This design was run with a modified .lib file in place of the original IHP SG13G2 PDK's. Gate delays, capacitances and power were changed (see the excerpt below), so these are not the results of the original IHP SG13G2. The PDK's .lef, .gds and wire RC files are unchanged.

<file path="config.mk">
export PLATFORM = ihp-sg13g2
export DESIGN_NAME = expr_sequencer
export DESIGN_NICKNAME = d
export VERILOG_FILES = /design/src/rtl/expr_sequencer.sv
export SDC_FILE = /design/constraint.sdc
export NUM_CORES = 1
export LEC_CHECK = 0
export ABC_AREA = 1
export ABC_CLOCK_PERIOD_IN_PS = 900
export CORE_MARGIN = 35
export CORE_UTILIZATION = 35
export CTS_CLUSTER_SIZE = 6
export DETAILED_ROUTE_END_ITERATION = 12
export DONT_BUFFER_PORTS = 1
export LIB_FILES = /design/modified/sg13g2_stdcell_typ_1p20V_25C.lib
export PLACE_DENSITY = 0.48
export SYNTH_ARGS = -nofsm -noshare
export SYNTH_HDL_FRONTEND = slang
export SYNTH_SLANG_ARGS = --single-unit
</file>
<file path="constraint.sdc">
create_clock -name clk -period 0.9 [get_ports clk]
set_input_delay 0.18 -clock clk [delete_from_list [all_inputs] [get_ports clk]]
set_output_delay 0.18 -clock clk [all_outputs]
set_load 0.01 [all_outputs]
</file>
<file path="src/rtl/expr_sequencer.sv">
// Microprogrammed sequencer for the expression solver: steps the operand mux select and ALU opcode through a writable program.
// Optional feature: define EXPR_SEQ_ABORT_EN to add the abort input.
module expr_sequencer #(
   parameter int PROG_DEPTH = 8,
   localparam int AW = (PROG_DEPTH > 1) ? $clog2(PROG_DEPTH) : 1
) (
   input  logic          clk,
   input  logic          rst_n,
   input  logic          start,
`ifdef EXPR_SEQ_ABORT_EN
   input  logic          abort,
`endif
   input  logic          prog_we,
   input  logic [AW-1:0] prog_addr,
   input  logic [4:0]    prog_wdata,
   output logic [1:0]    M,
   output logic [1:0]    alu_op,
   output logic          acc_clr,
   output logic          acc_en,
   output logic          busy,
   output logic          done,
   output logic [AW-1:0] step,
   output logic          err
);

   // state | meaning
   // IDLE  | waiting for start, program writable
   // FIRST | load first operand into accumulator (prog[0])
   // EXEC  | fold operand prog[pc] into accumulator
   // DONE  | one-cycle completion pulse
   localparam logic [1:0] ST_IDLE  = 2'd0;
   localparam logic [1:0] ST_FIRST = 2'd1;
   localparam logic [1:0] ST_EXEC  = 2'd2;
   localparam logic [1:0] ST_DONE  = 2'd3;

   localparam logic [AW-1:0] PC_LAST = AW'(PROG_DEPTH - 1);

   logic [1:0]    state;
   logic [AW-1:0] pc;
   logic          err_q;
   logic [4:0]    prog [PROG_DEPTH];
   logic [4:0]    cur_word;
   logic [4:0]    first_word;
   logic          abort_i;
   logic          addr_ok;

`ifdef EXPR_SEQ_ABORT_EN
   assign abort_i = abort;
`else
   assign abort_i = 1'b0;
`endif

   assign cur_word   = prog[pc];
   assign first_word = prog[0];
   // Guards non-power-of-two depths against writes past the last step.
   assign addr_ok    = (32'(prog_addr) < PROG_DEPTH);

   always_ff @(posedge clk) begin
      if (!rst_n) begin
         state <= ST_IDLE;
         pc    <= '0;
         err_q <= 1'b0;
         for (int i = 0; i < PROG_DEPTH; i++) begin
            prog[i] <= '0;
         end
      end else begin
         if (prog_we && (state == ST_IDLE) && addr_ok) begin
            prog[prog_addr] <= prog_wdata;
         end
         case (state)
            ST_IDLE: begin
               if (start) begin
                  state <= ST_FIRST;
                  pc    <= '0;
                  err_q <= 1'b0;
               end
            end
            ST_FIRST: begin
               if (abort_i) begin
                  state <= ST_IDLE;
                  pc    <= '0;
               end else if (first_word[4]) begin
                  state <= ST_DONE;
               end else begin
                  state <= ST_EXEC;
                  pc    <= AW'(1);
               end
            end
            ST_EXEC: begin
               if (abort_i) begin
                  state <= ST_IDLE;
                  pc    <= '0;
               end else if (cur_word[4]) begin
                  state <= ST_DONE;
               end else if (pc == PC_LAST) begin
                  // Ran off the end without a last marker; pc holds, never wraps.
                  state <= ST_DONE;
                  err_q <= 1'b1;
               end else begin
                  pc <= pc + 1'b1;
               end
            end
            ST_DONE: begin
               state <= ST_IDLE;
            end
            default: begin
               state <= ST_IDLE;
            end
         endcase
      end
   end

   always_comb begin
      M       = 2'b00;
      alu_op  = 2'b00;
      acc_clr = 1'b0;
      acc_en  = 1'b0;
      busy    = 1'b0;
      done    = 1'b0;
      case (state)
         ST_FIRST: begin
            M       = first_word[1:0];
            acc_clr = ~abort_i;
            busy    = 1'b1;
         end
         ST_EXEC: begin
            M      = cur_word[1:0];
            alu_op = cur_word[3:2];
            acc_en = ~abort_i;
            busy   = 1'b1;
         end
         ST_DONE: begin
            done = 1'b1;
         end
         default: begin
            M = 2'b00;
         end
      endcase
   end

   assign step = pc;
   assign err  = err_q;

endmodule
</file>
<file path="ihp-sg13g2_excerpts/config.mk">
# From ihp-sg13g2/config.mk (excerpt)
# A value set with ?= is a default, which the design's own settings replace.
export DONT_USE_CELLS += \
sg13g2_lgcp_1 \
sg13g2_sighold \
sg13g2_slgcp_1 \
sg13g2_dfrbp_2
export CORE_MARGIN ?= 17.5
export PLACE_DENSITY ?= 0.65
export MIN_ROUTING_LAYER    ?= Metal2
export MAX_ROUTING_LAYER    ?= Metal5
</file>
<file path="ihp-sg13g2_excerpts/tech.lef">
# From ihp-sg13g2/lef/sg13g2_tech.lef (excerpt)
LAYER Metal2
  TYPE ROUTING ;
  DIRECTION VERTICAL ;
  PITCH 0.48 ;
  WIDTH 0.20 ;
END Metal2
LAYER Metal3
  TYPE ROUTING ;
  DIRECTION HORIZONTAL ;
  PITCH 0.42 ;
  WIDTH 0.20 ;
END Metal3
LAYER Metal4
  TYPE ROUTING ;
  DIRECTION VERTICAL ;
  PITCH 0.48 ;
  WIDTH 0.20 ;
END Metal4
LAYER Metal5
  TYPE ROUTING ;
  DIRECTION HORIZONTAL ;
  PITCH 0.42 ;
  WIDTH 0.20 ;
END Metal5
# From ihp-sg13g2/lef/sg13g2_stdcell.lef (excerpt)
SITE CoreSite
  CLASS CORE ;
  SIZE 0.48 BY 3.78 ;
END CoreSite
</file>
<file path="ihp-sg13g2_excerpts/setRC.tcl">
# From ihp-sg13g2/setRC.tcl (excerpt)
# kohm/um and pF/um, for estimates until the routed wires are extracted.
set_layer_rc -layer Metal2 -resistance 2.53519E-03 -capacitance 1.69121E-04
set_layer_rc -layer Metal3 -resistance 1.54329E-03 -capacitance 1.82832E-04
set_layer_rc -layer Metal4 -resistance 6.31424E-04 -capacitance 1.66454E-04
set_layer_rc -layer Metal5 -resistance 6.84051E-04 -capacitance 8.57431E-05
set_wire_rc -signal -resistance 2.07259E-03 -capacitance 1.73072E-04
set_wire_rc -clock -resistance 2.48603E-03 -capacitance 1.44812E-04
</file>
<file path="ihp-sg13g2_excerpts/modified/cells.lib">
/* modified .lib (not the original values) */
/* Excerpt of the modified library that the flow read. Cells: for some kinds of gate, the type with
   the most total area after synthesis of the first run. Some cells of the worst setup path after
   layout of the first run are included. Delay tables are given for some arcs of that path, cut to
   the rows and columns near its slews and loads. Of an arc's conditions, only those that set its
   delay on the path are kept. The other tables are samples, cut to their first index points. Other
   cells, attributes and tables are omitted. */
/* /design/modified/sg13g2_stdcell_typ_1p20V_25C.lib (modified) */
library (sg13g2_stdcell_typ_1p20V_25C) {
  delay_model : table_lookup;
  capacitive_load_unit (1,pf);
  leakage_power_unit : "1pW";
  time_unit : "1ns";
  voltage_unit : "1V";
  nom_voltage : 1.2;
  power_lut_template (POWER_7x7ds1) {
    variable_1 : input_transition_time;
    variable_2 : total_output_net_capacitance;
  }
  lu_table_template (TIMING_DELAY_7x7ds1) {
    variable_1 : input_net_transition;
    variable_2 : total_output_net_capacitance;
  }
  power_lut_template (passive_POWER_7x1ds1) {
    variable_1 : input_transition_time;
  }
  cell (sg13g2_a21oi_2) {
    area : 14.5152;
    pin (Y) {
      direction : "output";
      function : "!((A1*A2)+B1)";
      timing () {
        related_pin : "B1";
        timing_sense : negative_unate;
        timing_type : combinational;
        when : "(A1 * !A2)";
        cell_rise (TIMING_DELAY_7x7ds1) {
          index_1 ("0.0186, 0.0966");
          index_2 ("0.001, 0.0468");
          values ( \
            "0.0414052, 0.182514", \
            "0.0680359, 0.218807" \
          );
        }
      }
    }
    pin (A1) {
      direction : "input";
      capacitance : 0.00505734;
    }
    pin (A2) {
      direction : "input";
      capacitance : 0.00528984;
    }
    pin (B1) {
      direction : "input";
      capacitance : 0.0049069;
    }
  }
  cell (sg13g2_a22oi_1) {
    area : 10.8486;
    cell_leakage_power : 313.835;
    pin (Y) {
      direction : "output";
      function : "!((A1*A2)+(B1*B2))";
      internal_power () {
        related_pin : "B2";
        rise_power (POWER_7x7ds1) {
          index_1 ("0.0186, 0.0966");
          index_2 ("0.001, 0.0234, 0.039");
          values ( \
            "0.0034367, 0.00376122, 0.00374556", \
            "0.00308501, 0.00346092, 0.00354116" \
          );
        }
      }
    }
    pin (A1) {
      direction : "input";
      capacitance : 0.00270014;
    }
    pin (A2) {
      direction : "input";
      capacitance : 0.00269325;
    }
    pin (B1) {
      direction : "input";
      capacitance : 0.00264295;
    }
    pin (B2) {
      direction : "input";
      capacitance : 0.00262339;
    }
  }
  cell (sg13g2_buf_4) {
    area : 14.5152;
    cell_leakage_power : 445.307;
    pin (X) {
      direction : "output";
      function : "A";
    }
    pin (A) {
      direction : "input";
      capacitance : 0.00462769;
    }
  }
  cell (sg13g2_buf_8) {
    area : 23.5872;
    pin (X) {
      direction : "output";
      function : "A";
      timing () {
        related_pin : "A";
        timing_sense : positive_unate;
        timing_type : combinational;
        cell_rise (TIMING_DELAY_7x7ds1) {
          index_1 ("0.0186, 0.0966");
          index_2 ("0.001, 0.1872");
          values ( \
            "0.0469311, 0.108117", \
            "0.0786899, 0.140864" \
          );
        }
      }
    }
    pin (A) {
      direction : "input";
      capacitance : 0.0107072;
    }
  }
  cell (sg13g2_dfrbpq_1) {
    area : 48.9888;
    cell_leakage_power : 1209.92;
    pin (Q) {
      direction : "output";
      function : "IQ";
    }
    pin (CLK) {
      direction : "input";
      capacitance : 0.00321283;
      internal_power () {
        rise_power (passive_POWER_7x1ds1) {
          index_1 ("0.0186, 0.0966, 0.174");
          values ( \
            "0.00916884, 0.00884821, 0.00887013" \
          );
        }
      }
    }
    pin (D) {
      direction : "input";
      capacitance : 0.00164676;
    }
    pin (RESET_B) {
      direction : "input";
      capacitance : 0.00590053;
    }
    ff (IQ,IQN) {
      clear : "RESET_B'";
      clocked_on : "CLK";
      next_state : "D";
    }
  }
  cell (sg13g2_dfrbpq_2) {
    area : 50.8032;
    pin (Q) {
      direction : "output";
      function : "IQ";
      timing () {
        related_pin : "CLK";
        timing_sense : non_unate;
        timing_type : rising_edge;
        cell_rise (TIMING_DELAY_7x7ds1) {
          index_1 ("0.0186, 0.0966");
          index_2 ("0.001, 0.0468");
          values ( \
            "0.170829, 0.24403", \
            "0.209129, 0.282321" \
          );
        }
      }
    }
    pin (CLK) {
      direction : "input";
      capacitance : 0.00322371;
    }
    pin (D) {
      direction : "input";
      capacitance : 0.001651;
    }
    pin (RESET_B) {
      direction : "input";
      capacitance : 0.00595164;
    }
    ff (IQ,IQN) {
      clear : "RESET_B'";
      clocked_on : "CLK";
      next_state : "D";
    }
  }
  cell (sg13g2_inv_1) {
    area : 5.4432;
    cell_leakage_power : 81.2741;
    pin (Y) {
      direction : "output";
      function : "!(A)";
      timing () {
        related_pin : "A";
        timing_sense : negative_unate;
        timing_type : combinational;
        cell_rise (TIMING_DELAY_7x7ds1) {
          index_1 ("0.0186, 0.0966, 0.174");
          index_2 ("0.001, 0.0234, 0.039");
          values ( \
            "0.0211816, 0.0874438, 0.131981", \
            "0.0410284, 0.1312, 0.177512", \
            "0.0509431, 0.165861, 0.217574" \
          );
        }
      }
      internal_power () {
        related_pin : "A";
        rise_power (POWER_7x7ds1) {
          index_1 ("0.0186, 0.0966, 0.174");
          index_2 ("0.001, 0.0234, 0.039");
          values ( \
            "0.00171576, 0.00220636, 0.00219961", \
            "0.00171525, 0.00193326, 0.00201989", \
            "0.00192258, 0.00187032, 0.00192265" \
          );
        }
      }
    }
    pin (A) {
      direction : "input";
      capacitance : 0.00309685;
    }
  }
  cell (sg13g2_nand2_1) {
    area : 7.2576;
    cell_leakage_power : 104.807;
    pin (Y) {
      direction : "output";
      function : "!(A*B)";
      timing () {
        related_pin : "A";
        timing_sense : negative_unate;
        timing_type : combinational;
        cell_rise (TIMING_DELAY_7x7ds1) {
          index_1 ("0.0186, 0.0966");
          index_2 ("0.001, 0.0234, 0.039");
          values ( \
            "0.0247626, 0.0946777, 0.141805", \
            "0.0476391, 0.141169, 0.189977" \
          );
        }
      }
    }
    pin (A) {
      direction : "input";
      capacitance : 0.00308795;
    }
    pin (B) {
      direction : "input";
      capacitance : 0.00318659;
    }
  }
  cell (sg13g2_nor3_1) {
    area : 9.072;
    cell_leakage_power : 164.495;
    pin (Y) {
      direction : "output";
      function : "!(A+B+C)";
    }
    pin (A) {
      direction : "input";
      capacitance : 0.00322175;
    }
    pin (B) {
      direction : "input";
      capacitance : 0.00323382;
    }
    pin (C) {
      direction : "input";
      capacitance : 0.00310167;
    }
  }
  cell (sg13g2_nor3_2) {
    area : 16.3296;
    pin (Y) {
      direction : "output";
      function : "!(A+B+C)";
      timing () {
        related_pin : "B";
        timing_sense : negative_unate;
        timing_type : combinational;
        cell_fall (TIMING_DELAY_7x7ds1) {
          index_1 ("0.0186, 0.0966");
          index_2 ("0.001, 0.0468");
          values ( \
            "0.0150778, 0.0458419", \
            "0.0307472, 0.0730272" \
          );
        }
      }
    }
    pin (A) {
      direction : "input";
      capacitance : 0.00616287;
    }
    pin (B) {
      direction : "input";
      capacitance : 0.00615443;
    }
    pin (C) {
      direction : "input";
      capacitance : 0.00596188;
    }
  }
  cell (sg13g2_o21ai_1) {
    area : 9.072;
    cell_leakage_power : 165.898;
    pin (Y) {
      direction : "output";
      function : "!((A1+A2)*B1)";
      timing () {
        related_pin : "A1";
        timing_sense : negative_unate;
        timing_type : combinational;
        cell_fall (TIMING_DELAY_7x7ds1) {
          index_1 ("0.0186, 0.0966, 0.174");
          index_2 ("0.001, 0.0234");
          values ( \
            "0.0305862, 0.0933134", \
            "0.0483201, 0.116526", \
            "0.0593248, 0.136157" \
          );
        }
      }
    }
    pin (A1) {
      direction : "input";
      capacitance : 0.00370871;
    }
    pin (A2) {
      direction : "input";
      capacitance : 0.00367466;
    }
    pin (B1) {
      direction : "input";
      capacitance : 0.00353059;
    }
  }
  cell (sg13g2_tiehi) {
    area : 7.2576;
    cell_leakage_power : 99.293;
    pin (L_HI) {
      direction : "output";
      function : "1";
    }
  }
}
</file>
The following results are with the modified .lib, not the original.
* The excerpt's cells in the synthesized netlist of the first run
Instances and area:
- dfrbpq_1 | number 49, area of all instances 2400.5 sq um
- a22oi_1 | number 40, area of all instances 433.9 sq um
- inv_1 | number 72, area of all instances 391.9 sq um
- nor3_1 | number 25, area of all instances 226.8 sq um
- nor3_2 | number 10, area of all instances 163.3 sq um
- o21ai_1 | number 14, area of all instances 127.0 sq um
- nand2_1 | number 7, area of all instances 50.8 sq um
- buf_4 | number 2, area of all instances 29.0 sq um
- tiehi | number 1, area of all instances 7.3 sq um
- other types (10) | number 73, area of all instances 618.7 sq um
- all cells | number 293, area of all instances 4449.2 sq um

* Cell delays on the worst setup path of the routed design of the first run
Extracted parasitics: loads include the wires, and delays are computed at the effective capacitance, not at the whole load.
Launch: path kind flip-flop to output port, clock arrival at the launching flip-flop 0.2019 ns
Arcs:
- dfrbpq_2 | arc CLK->Q, edges rise->rise, input wire delay 0.0000 ns, input slew 0.0448 ns, load 0.0311 pF, arc delay 0.2314 ns, output arrival 0.4334 ns
- buf_2 | arc A->X, edges rise->rise, input wire delay 0.0005 ns, input slew 0.0755 ns, load 0.0120 pF, arc delay 0.0844 ns, output arrival 0.5182 ns
- buf_8 | arc A->X, edges rise->rise, input wire delay 0.0001 ns, input slew 0.0312 ns, load 0.0237 pF, arc delay 0.0595 ns, output arrival 0.5778 ns
- buf_8 | arc A->X, edges rise->rise, input wire delay 0.0002 ns, input slew 0.0213 ns, load 0.0217 pF, arc delay 0.0548 ns, output arrival 0.6329 ns
- o21ai_1 | arc A1->Y, edges rise->fall, input wire delay 0.0001 ns, input slew 0.0201 ns, load 0.0072 pF, arc delay 0.0483 ns, output arrival 0.6812 ns
- a21oi_2 | arc B1->Y, edges fall->rise, input wire delay 0.0001 ns, input slew 0.0392 ns, load 0.0075 pF, arc delay 0.0687 ns, output arrival 0.7501 ns
- nor3_2 | arc B->Y, edges rise->fall, input wire delay 0.0001 ns, input slew 0.0602 ns, load 0.0153 pF, arc delay 0.0348 ns, output arrival 0.7849 ns
- nor3_2 | arc B->Y, edges fall->rise, input wire delay 0.0005 ns, input slew 0.0333 ns, load 0.0208 pF, arc delay 0.0916 ns, output arrival 0.8770 ns
At the end point: arrival time 0.8776 ns, data required time 0.7200 ns, setup slack -0.1576 ns

The following results are with the modified .lib, not the original.
==> results of run 1 <==
## cell type report
class                   instances  share of cell area [%]
clock buffers                  16                   3.374
inverters                      75                   7.663
multi-input cells             161                   29.99
flip-flops and latches         49                   41.82
tie cells                      49                   6.181
repair buffers                 50                   10.97
## report_power, final
group / total, W / switching, W / internal [W]
clock network: 0.00100 / 0.000550 / 0.000451
registers: 0.00261 / 0.0000494 / 0.00256
logic: 0.000905 / 0.000524 / 0.000381
total: 0.00452 / 0.00112 / 0.00339
## sequential cells by signal, summed over array words and instances (netlist names), named ones only
register  flops
prog         40
step          3
state         2
err           1
## final timing paths
| kind | depth (start not counted) | start | to |
|---|---|---|---|
| worst max register to register | 8 | state[1] | prog[2][2] |
| worst max-delay path | 7 | flop | alu_op[1] |
| worst min register to register | 2 | err | err |
| worst min-delay path | 2 | start | err |
## cells in the final DEF, fill, tap and decap left out, drive strengths merged, types with 14 or more instances in the layout
master / netlist / layout
nor3: 35 / 35
nor2: 32 / 32
o21ai: 14 / 14
buf: 7 / 66
tiehi: 1 / 49
inv: 75 / 75
a21oi: 20 / 20
dfrbpq: 49 / 49
a22oi: 40 / 40
## per-layer routing
metal / vias to the layer above / global-route usage, %
Metal4: 4 / 0
Metal3: 50 / 6.875
Metal2: 992 / 9.394
Metal1: 1171 / -
Metal5: - / 0
## worst reg2reg max path: stages (launching register included)
cell      delay (ns)
dfrbpq_2        0.20
buf_1           0.06
nor2_2          0.04
nand3_1         0.10
buf_4           0.11
nor3_2          0.11
buf_8           0.09
a22oi_1         0.07
inv_1           0.04
## cell families after synthesis
group / count (synthesis) / share of synthesized area [%]
AOI/OAI and AO/OA: 74 / 16.69
and+or+nand+nor: 87 / 18.23
other: 1 / 0.1631
DFF: 49 / 53.95
buffers and inverters: 82 / 10.97
## through the flow
step | worst slack (ns) | power (W) | std cells
CTS | -0.1852 | 0.004436 | 392
finish | -0.1576 | 0.004516 | 400
floorplan | 0.1113 | 0.003047 | 341
global route | -0.2297 | 0.004746 | 400
detailed placement | -0.009551 | 0.003314 | 368
global placement | -0.009265 | 0.003317 | 368
## repair_timing
action / CTS / global route
setup buffers: 8 / 8
pin swaps: 20 / 12
endpoints found under the setup margin: 14 / 55
gates resized for setup: 30 / 33
==> summary.md, run 1 <==
| Metric | Value |
|---|---|
| Status | `finished, violations left` |
| Failing checks | `setup timing` |
| Worst slew pin tran | `approximately 0.24 ns` |
| First-pass GRT wire length | `15.03 mm` |
| Cells after Synth | `~300` |
| # DRC | `0` |
| Die width | `approximately 180 um` |
| Initial Utilization | `a little over a third` |
| Total CTS buffers | `9` |
| Worst-path cell chain | `buf_2 > buf_8 > buf_8 > o21ai_1 > a21oi_2 > nor3_2 > nor3_2` |
| Fin crit share | `117.5%` |
| Count of unique library cells instantiated by Yosys | `19` |
| Setup TNS | `-1.785 ns` |
| R2r setup slk | `-0.06 ns` |
| Critical path's top delay family | `flip-flops` |
| Most instantiated library cell after synthesis | `inv_1` |
| FMAX | `945.5 MHz` |
| Nets | `around 410` |
| Slowest CP cell | `dfrbpq_2` |
| WS Path Type | `flop to output pin` |
| H-tree lvl count | `3` |
| Seq cells post-synth | `49` |
| Port buffer count | `0` |
| Design Area, Final | `5753 um2` |
| CTS tree | `built` |
| Crit path arrival time | `roughly 0.9 ns` |
| Total track usage | `under 10%` |
| Grt ovf | `0` |
| Metal4 wire length | `roughly 340 um` |
| # Taps | `0` |
| Worst-path clk slew | `roughly 0.040 ns` |
| Element type at the critical path end | `output pin` |
| Ports | `24` |
| Die height | `~180 um` |
| Max Cap Viol | `0` |
| Sink Count | `49` |
| Via density | `~5.5` |
| First-pass DRT Iterations | `4` |
| Drt total wl | `slightly below 10 mm` |
| WL per Instance | `24.62 um` |
| Initial DRC count | `85` |
| Initial antenna violation count | `0` |
| RSZ-0062 raised after global routing | `yes` |
| Lkg Pwr | `744.6 nW` |
| Period minus WS final | `about 1.1 ns` |
| Power per standard cell area | `just under 800 nW/um2` |
| Critical path data required time | `slightly above 0.7 ns` |
| Post-Place Cell Area | `slightly above 5000 um2` |
| Detailed placement HPWL | `7.455 mm` |
| Util after Layout | `46.73%` |
| Reg area | `around 2400 um2` |
| Crit-path max cell delay | `about 0.23 ns` |
| # fillers | `approximately 780` |
| HP Class | `primary input to flop` |
| Largest area contributor in the netlist | `dfrbpq_1` |
| Diodes inserted | `0` |
| Top Metal Used | `Metal5` |
| Multi-input gate area | `1725 um2` |
| Yosys warns | `1` |
| Worst-path fanout max | `5` |
| Fin. max-slew vios | `0` |
| DIE AREA | `approximately 33000 um2` |
| Top cell type's share of synthesized area | `a little over half` |
| Top cells by count, synth | `inv_1 (72), dfrbpq_1 (49), a22oi_1 (40), nor2_1 (29), nor3_1 (25)` |
| Maximum VDD drop | `0.007613 V` |
| Syn_area_per_cell | `roughly 15 um2` |
| Area Growth Syn to Fin | `29.27%` |
| Routed wire length on Metal3 | `around 4.5 mm` |
| Final worst setup slack | `-0.1576 ns` |
| Fin Hold WS | `around 0.095 ns` |
| CTS max path bufs | `2` |
| Layout cell share with drive strength beyond 1 | `24.75%` |
| CORE AREA | `between 10000 and 15000 um2` |
| Slew headroom | `around nine tenths` |
| Post-CTS Hold Fix Bufs | `0` |
| Register area share after synthesis | `a little over half` |
| WP buf/inv | `3` |
| Ranking of synthesized cells by area | `dfrbpq_1 (54%), a22oi_1 (9.8%), inv_1 (8.8%)` |
| DRT antenna net count | `0` |
| Pin count of the biggest net entering global routing | `9` |
| Root Buffer | `buf_4` |
| Synth Cell Area | `about 4500 um2` |
| Worst skew pair latency | `around 0.2 ns` |
| Hold Vio Cnt, Final | `0` |
| Vias in the first global route | `roughly 2.3k` |
| Max-fanout violation count | `0` |
| Final Setup Violations | `48` |
| Crit start category | `flop` |
| DR vias | `2217` |
| Clk_skew | `between 0.005 and 0.006 ns` |
| Metal2 wire length | `4.965 mm` |
| Predominant post-synthesis flop cell | `dfrbpq_1` |
| Gp weighted congestion | `0.4733` |
| Row cnt | `29` |
Power figures use the tool's default switching activity.
==> run 2, diff against run 1 <==
--- a/config.mk
+++ b/config.mk
@@ -14,6 +14,7 @@
 export DONT_BUFFER_PORTS = 1
 export LIB_FILES = /design/modified/sg13g2_stdcell_typ_1p20V_25C.lib
 export PLACE_DENSITY = 0.48
+export RECOVER_POWER = 100
 export SYNTH_ARGS = -nofsm -noshare
 export SYNTH_HDL_FRONTEND = slang
 export SYNTH_SLANG_ARGS = --single-unit
The following results are with the modified .lib, not the original.
==> run 2 against run 1 <==
  * The flow still finishes with violations (setup timing)
  * Total power hardly changed
  * Worst hold slack stayed put
  * Sequential power hardly changed
  * Critical path depth stayed put
  * Sequential cell count stayed put
  * Utilization hardly changed
  * Largest cell class unchanged
==> summary.md, run 2 (synthesis gave the netlist of run 1 again) <==
| Metric | Value |
|---|---|
| Power per standard cell area | `785.1 nW/um2 (about the same)` |
| Crit-path max cell delay | `0.23 ns (about the same)` |
| Gp weighted congestion | `0.4733 (unchanged)` |
| Critical path data required time | `0.72 ns (about the same)` |
| CORE AREA | `12310 um2 (unchanged)` |
| H-tree lvl count | `3 (unchanged)` |
| Port buffer count | `0 (unchanged)` |
| Worst-path fanout max | `5 (unchanged)` |
| Crit start category | `flop` |
| Final worst setup slack | `-0.1576 ns (unchanged)` |
| Reg area | `2406 um2 (unchanged)` |
| Nets | `407 (unchanged)` |
| DR vias | `2216 (-0.045%)` |
| Clk_skew | `0.005770 ns (unchanged)` |
| Fin. max-slew vios | `0 (unchanged)` |
| Dpl ws | `-0.009551 ns (unchanged)` |
| Worst reg2reg path depth | `8 (unchanged)` |
| Sink Count | `49 (unchanged)` |
| Vias in the first global route | `2276 (unchanged)` |
| DRT antenna net count | `0 (unchanged)` |
| Worst skew pair latency | `0.20 ns (about the same)` |
| CTS tree | `built` |
| Row cnt | `29 (unchanged)` |
| WP buf/inv | `3 (unchanged)` |
| First-pass GRT wire length | `15.03 mm (unchanged)` |
| Period minus WS final | `1.058 ns (unchanged)` |
| Largest register FFs | `40 (unchanged)` |
| Fin crit share | `117.5% (unchanged)` |
| Initial antenna violation count | `0 (unchanged)` |
| Commonest non-fill, non-tap cell in the layout | `inv_1` |
| Net switching share of the total power | `24.84% (about the same)` |
| Drt total wl | `9.851 mm (about the same)` |
| # fillers | `775 (-0.13%)` |
| Sw Pwr | `0.001121 W (-0.12%)` |
| CTS max path bufs | `2 (unchanged)` |
| Worst-path clk slew | `0.04 ns (about the same)` |
| Diodes inserted | `0 (unchanged)` |
| Max-fanout violation count | `0 (unchanged)` |
| # Taps | `0 (unchanged)` |
| Register bank with the most flops | `prog` |
| Root Buffer | `buf_4` |
| RR Startpoint | `state[1]` |
| Maximum VDD drop | `0.007613 V (unchanged)` |
| Util after Layout | `46.70% (about the same)` |
| Post-CTS Hold Fix Bufs | `0 (unchanged)` |
| Total stage count of the critical path | `7 (unchanged)` |
| RSZ-0062 raised after global routing | `yes` |
| Area Growth Syn to Fin | `29.19% (about the same)` |
| Pint | `0.003392 W (about the same)` |
| Logic gate share of total power | `20.0% (about the same)` |
| Total track usage | `4.007% (unchanged)` |
| HP Class | `primary input to flop` |
| Pin count of the biggest net entering global routing | `9 (unchanged)` |
| Grt ovf | `0 (unchanged)` |
| DIE AREA | `33400 um2 (unchanged)` |
| Initial Utilization | `36.15% (unchanged)` |
| Worst slew pin tran | `0.2354 ns (unchanged)` |
| Layout cell share with drive strength beyond 1 | `24.75% (unchanged)` |
| Die height | `182.8 um (unchanged)` |
| Clk pwr share | `22.2% (about the same)` |
| Multi-input gate area | `1725 um2 (unchanged)` |
| WS Path Type | `flop to output pin` |
| Most frequent cells in the layout | `inv_1 (69), tiehi (49), dfrbpq_1 (46), a22oi_1 (40), nor3_2 (22)` |
| Hold_sp | `start` |
| WL per Instance | `24.63 um (about the same)` |
| Worst-path cell chain | `buf_2 > buf_8 > buf_8 > o21ai_1 > a21oi_2 > nor3_2 > nor3_2` |
| FMAX | `945.5 MHz (unchanged)` |
| Slowest CP cell | `dfrbpq_2` |
| Via density | `5.540 (about the same)` |
| Failing checks | `setup timing` |
| Element type at the critical path end | `output pin` |
| Ports | `24 (unchanged)` |
| Lkg Pwr | `745.1 nW (about the same)` |
| Critical path's top delay family | `flip-flops` |
| Design Power | `0.004514 W (about the same)` |
| Hold Vio Cnt, Final | `0 (unchanged)` |
| Fin Hold WS | `0.09461 ns (unchanged)` |
| Flop pwr share | `57.8% (about the same)` |
| Slew headroom | `90.61% (unchanged)` |
| First-pass DRT Iterations | `4 (unchanged)` |
| Initial DRC count | `89 (+4.7%)` |
| Crit path arrival time | `0.88 ns (about the same)` |
| # DRC | `0 (unchanged)` |
| Die width | `182.8 um (unchanged)` |
| Final Setup Violations | `48 (unchanged)` |
| Total CTS buffers | `9 (unchanged)` |
| Hold path cells | `2 (unchanged)` |
| Detailed placement HPWL | `7.455 mm (unchanged)` |
| Status | `finished, violations left` |
| Max Cap Viol | `0 (unchanged)` |
[run 2: cell count changes in the layout (fill, tap and decap cells not counted)]
cell / change
inv_2: +1
inv_4: -1
[run 2: layout make-up]
| class | instances | share of cell area [%] |
|---|---|---|
| timing repair buffer | 50 | 10.98 |
| inverter | 75 | 7.605 |
| tie | 49 | 6.185 |
| sequential | 49 | 41.84 |
| clock buffer | 16 | 3.376 |
| multi-input combinational | 161 | 30.01 |
[run 2: routing by layer]
metal	up-vias	routed length (um)	GRT usage [%]
Metal1	1171	-	-
Metal2	991	4964	9.394
Metal3	50	4541	6.875
Metal4	4	336	0
Metal5	-	9	0
[run 2: per-stage QoR]
stage | instances | setup TNS [ns] | cell area [um2]
2_1_floorplan | 341 | 0 | 4799
3_3_place_gp | 368 | -0.01421 | 5079
3_5_place_dp | 368 | -0.01247 | 5079
4_1_cts | 392 | -1.555 | 5476
5_1_grt | 400 | -6.210 | 5750
6_report | 400 | -1.825 | 5750
[run 2: path summary, 6_finish.rpt]
| path | slack (ns) | endpoint |
|---|---|---|
| setup / recovery | -0.16 | alu_op[1] |
| hold / removal | 0.09 | err |
| setup reg to reg | -0.06 | prog[2][2] |
| hold reg to reg | 0.30 | err |
[run 2: power groups by stage]
stage / logic [W] / clock network [W] / registers, W
after floorplan: 0.000410 / 0 / 0.00264
after CTS: 0.000773 / 0.00105 / 0.00261
after detailed placement: 0.000672 / 0 / 0.00264
final: 0.000903 / 0.00100 / 0.00261
after global placement: 0.000676 / 0 / 0.00264
after global routing: 0.000994 / 0.00113 / 0.00262
[run 2: what timing repair did]
action                                  CTS  global route
resized for setup                        30            33
endpoints found under the setup margin   14            55
pin swaps                                20            12
endpoints found under the hold margin     0             0
setup buffers                             8             8
==> run 3, diff against run 2 <==
--- a/config.mk
+++ b/config.mk
@@ -8,12 +8,12 @@
 export ABC_AREA = 1
 export ABC_CLOCK_PERIOD_IN_PS = 900
 export CORE_MARGIN = 35
-export CORE_UTILIZATION = 35
+export CORE_UTILIZATION = 57
 export CTS_CLUSTER_SIZE = 6
 export DETAILED_ROUTE_END_ITERATION = 12
 export DONT_BUFFER_PORTS = 1
 export LIB_FILES = /design/modified/sg13g2_stdcell_typ_1p20V_25C.lib
-export PLACE_DENSITY = 0.48
+export PLACE_DENSITY = 0.74
 export RECOVER_POWER = 100
 export SYNTH_ARGS = -nofsm -noshare
 export SYNTH_HDL_FRONTEND = slang
The following results are with the modified .lib, not the original.
==> run 3 against run 2 <==
  * The flow still finishes with violations (setup timing)
  * Worst hold slack improved by 0.015 ns
  * Sequential cell count stayed put
  * Global-route usage grew 1.0 points
  * Clock power about the same
  * Via count grew 1.4%
  * Clock skew fell by 0.0020 ns
  * Critical path type unchanged
  * Largest power group unchanged
==> summary.md, run 3 (synthesis gave the netlist of run 1 again) <==
| Metric | Value |
|---|---|
| Row cnt | `22 (-24%)` |
| Slowest CP cell | `dfrbpq_2` |
| Element type at the critical path end | `output pin` |
| FMAX | `958.9 MHz (+1.4%)` |
| Area Growth Syn to Fin | `29.56%` |
| Drt total wl | `9.883 mm (+0.32%)` |
| Status | `finished, violations left` |
| Lkg Pwr | `238.0 nW (-68%)` |
| Power per standard cell area | `790.9 nW/um2 (+0.74%)` |
| Period minus WS final | `1.043 ns (-0.01474 ns)` |
| Worst-path cell chain | `inv_4 > buf_2 > o21ai_1 > a21oi_2 > nor3_2 > nor3_1 > nor2b_1 > inv_2` |
| Die width | `158.4 um (-13%)` |
| Final worst setup slack | `-0.1429 ns (+0.01474 ns)` |
| Initial antenna violation count | `0 (unchanged)` |
| Total track usage | `5.021% (+1.0 points)` |
| Failing checks | `setup timing` |
| Max-fanout violation count | `0 (unchanged)` |
| Multi-input gate area | `1755 um2 (+1.7%)` |
| Initial Utilization | `60.60% (+24 points)` |
| Root Buffer | `buf_4` |
| Via density | `5.691 (+2.7%)` |
| Crit path arrival time | `0.86 ns (-0.02 ns)` |
| Fin. max-slew vios | `0 (unchanged)` |
| Routed wire length on Metal3 | `3.987 mm (-12%)` |
| # fillers | `307 (-60%)` |
| Worst-path clk slew | `0.04 ns (about the same)` |
| WP buf/inv | `3 (unchanged)` |
| Critical path data required time | `0.72 ns (about the same)` |
| Hold Vio Cnt, Final | `0 (unchanged)` |
| Hold path cells | `2 (unchanged)` |
| First-pass DRT Iterations | `4 (unchanged)` |
| Total stage count of the critical path | `8 (+1)` |
| Fin crit share | `115.9% (-1.6 points)` |
| Maximum VDD drop | `0.006072 V (-20%)` |
| CTS tree | `built` |
| Layout cell share with drive strength beyond 1 | `25.82% (+1.1 points)` |
| CTS max path bufs | `2 (unchanged)` |
| Clk_skew | `0.003754 ns (-0.002016 ns)` |
| Diodes inserted | `0 (unchanged)` |
| First-pass GRT wire length | `13.90 mm (-7.5%)` |
| Largest register FFs | `40 (unchanged)` |
| Most frequent cells in the layout | `inv_1 (65), tiehi (49), dfrbpq_1 (46), a22oi_1 (40), nor3_2 (22)` |
| Crit-path max cell delay | `0.23 ns (about the same)` |
| DR vias | `2248 (+1.4%)` |
| Crit start category | `flop` |
| Metal2 wire length | `5.432 mm (+9.4%)` |
| Slew headroom | `88.91% (-1.7 points)` |
| Post-Place Cell Area | `4959 um2 (-2.4%)` |
| Design Area, Final | `5766 um2 (+0.28%)` |
| Sink Count | `49 (unchanged)` |
| Dpl ws | `-0.01347 ns (-0.003916 ns)` |
| Worst skew pair latency | `0.20 ns (about the same)` |
| Max Cap Viol | `0 (unchanged)` |
| Post-CTS Hold Fix Bufs | `0 (unchanged)` |
| Pin count of the biggest net entering global routing | `9 (unchanged)` |
| CORE AREA | `7345 um2 (-40%)` |
| DIE AREA | `25080 um2 (-25%)` |
| H-tree lvl count | `3 (unchanged)` |
| Reg area | `2406 um2 (unchanged)` |
| HP Class | `primary input to flop` |
| Nets | `402 (-1.2%)` |
| # DRC | `0 (unchanged)` |
| RSZ-0062 raised after global routing | `yes` |
| Vias in the first global route | `2176 (-4.4%)` |
| Final Setup Violations | `51 (+6.3%)` |
| Detailed placement HPWL | `6.926 mm (-7.1%)` |
| Worst reg2reg path depth | `10 (+2)` |
| Port buffer count | `0 (unchanged)` |
| Worst-path fanout max | `5 (unchanged)` |
| Initial DRC count | `136 (+53%)` |
| DRT antenna net count | `0 (unchanged)` |
| Commonest non-fill, non-tap cell in the layout | `inv_1` |
| Grt ovf | `0 (unchanged)` |
| Gp weighted congestion | `0.4833 (+2.1%)` |
| Worst slew pin tran | `0.2782 ns (+0.04278 ns)` |
| WS Path Type | `flop to output pin` |
| Metal4 wire length | `463 um (+38%)` |
| Critical path's top delay family | `flip-flops` |
| Ports | `24 (unchanged)` |
| # Taps | `0 (unchanged)` |
| WL per Instance | `25.02 um (+1.6%)` |
| Total CTS buffers | `9 (unchanged)` |
| Design Power | `0.004560 W (+1.0%)` |
| Die height | `158.4 um (-13%)` |
| Register bank with the most flops | `prog` |
==> run 3: metal layers <==
layer,up-vias,track usage [%],part of all wire (%)
Metal1,1165,-,-
Metal2,1023,12.85,55
Metal3,60,7.659,40
Metal4,0,0.1444,4.7
Metal5,-,0,0
==> run 3: area by class of cell <==
class / instances / area share, %
timing repair buffer: 45 / 10.54
clock buffer: 16 / 3.367
inverter: 75 / 7.772
tie: 49 / 6.167
multi-input combinational: 161 / 30.43
sequential: 49 / 41.72
==> run 3: timing repair <==
| action | CTS | global route |
|---|---|---|
| endpoints found under the setup margin | 12 | 54 |
| setup buffers | 12 | 11 |
| pin swaps | 4 | 34 |
| gates resized for setup | 27 | 45 |
==> run 3: through the flow <==
step	cells	hold WS (ns)	setup TNS [ns]	util, %
6_report	395	0.1095	-1.928	78.51
3_3_place_gp	356	0.3052	0	67.51
2_1_floorplan	341	0.2669	0	-
4_1_cts	384	0.1014	-0.5149	72.92
3_5_place_dp	356	0.3127	-0.04876	67.51
5_1_grt	395	0.09758	-5.203	78.51
==> run 3: path summary, 6_finish.rpt <==
kind                      start    endpoint  slack (ns)
setup / recovery           flop        M[0]       -0.14
hold / removal    prog_wdata[3]  prog[4][3]        0.11
setup reg to reg       state[1]        flop       -0.09
hold reg to reg      prog[6][1]  prog[6][1]        0.33
==> run 3: power breakdown <==
| group | switching (W) | internal (W) |
|---|---|---|
| clock | 0.000550 | 0.000451 |
| sequential | 0.0000608 | 0.00256 |
| combinational | 0.000555 | 0.000382 |
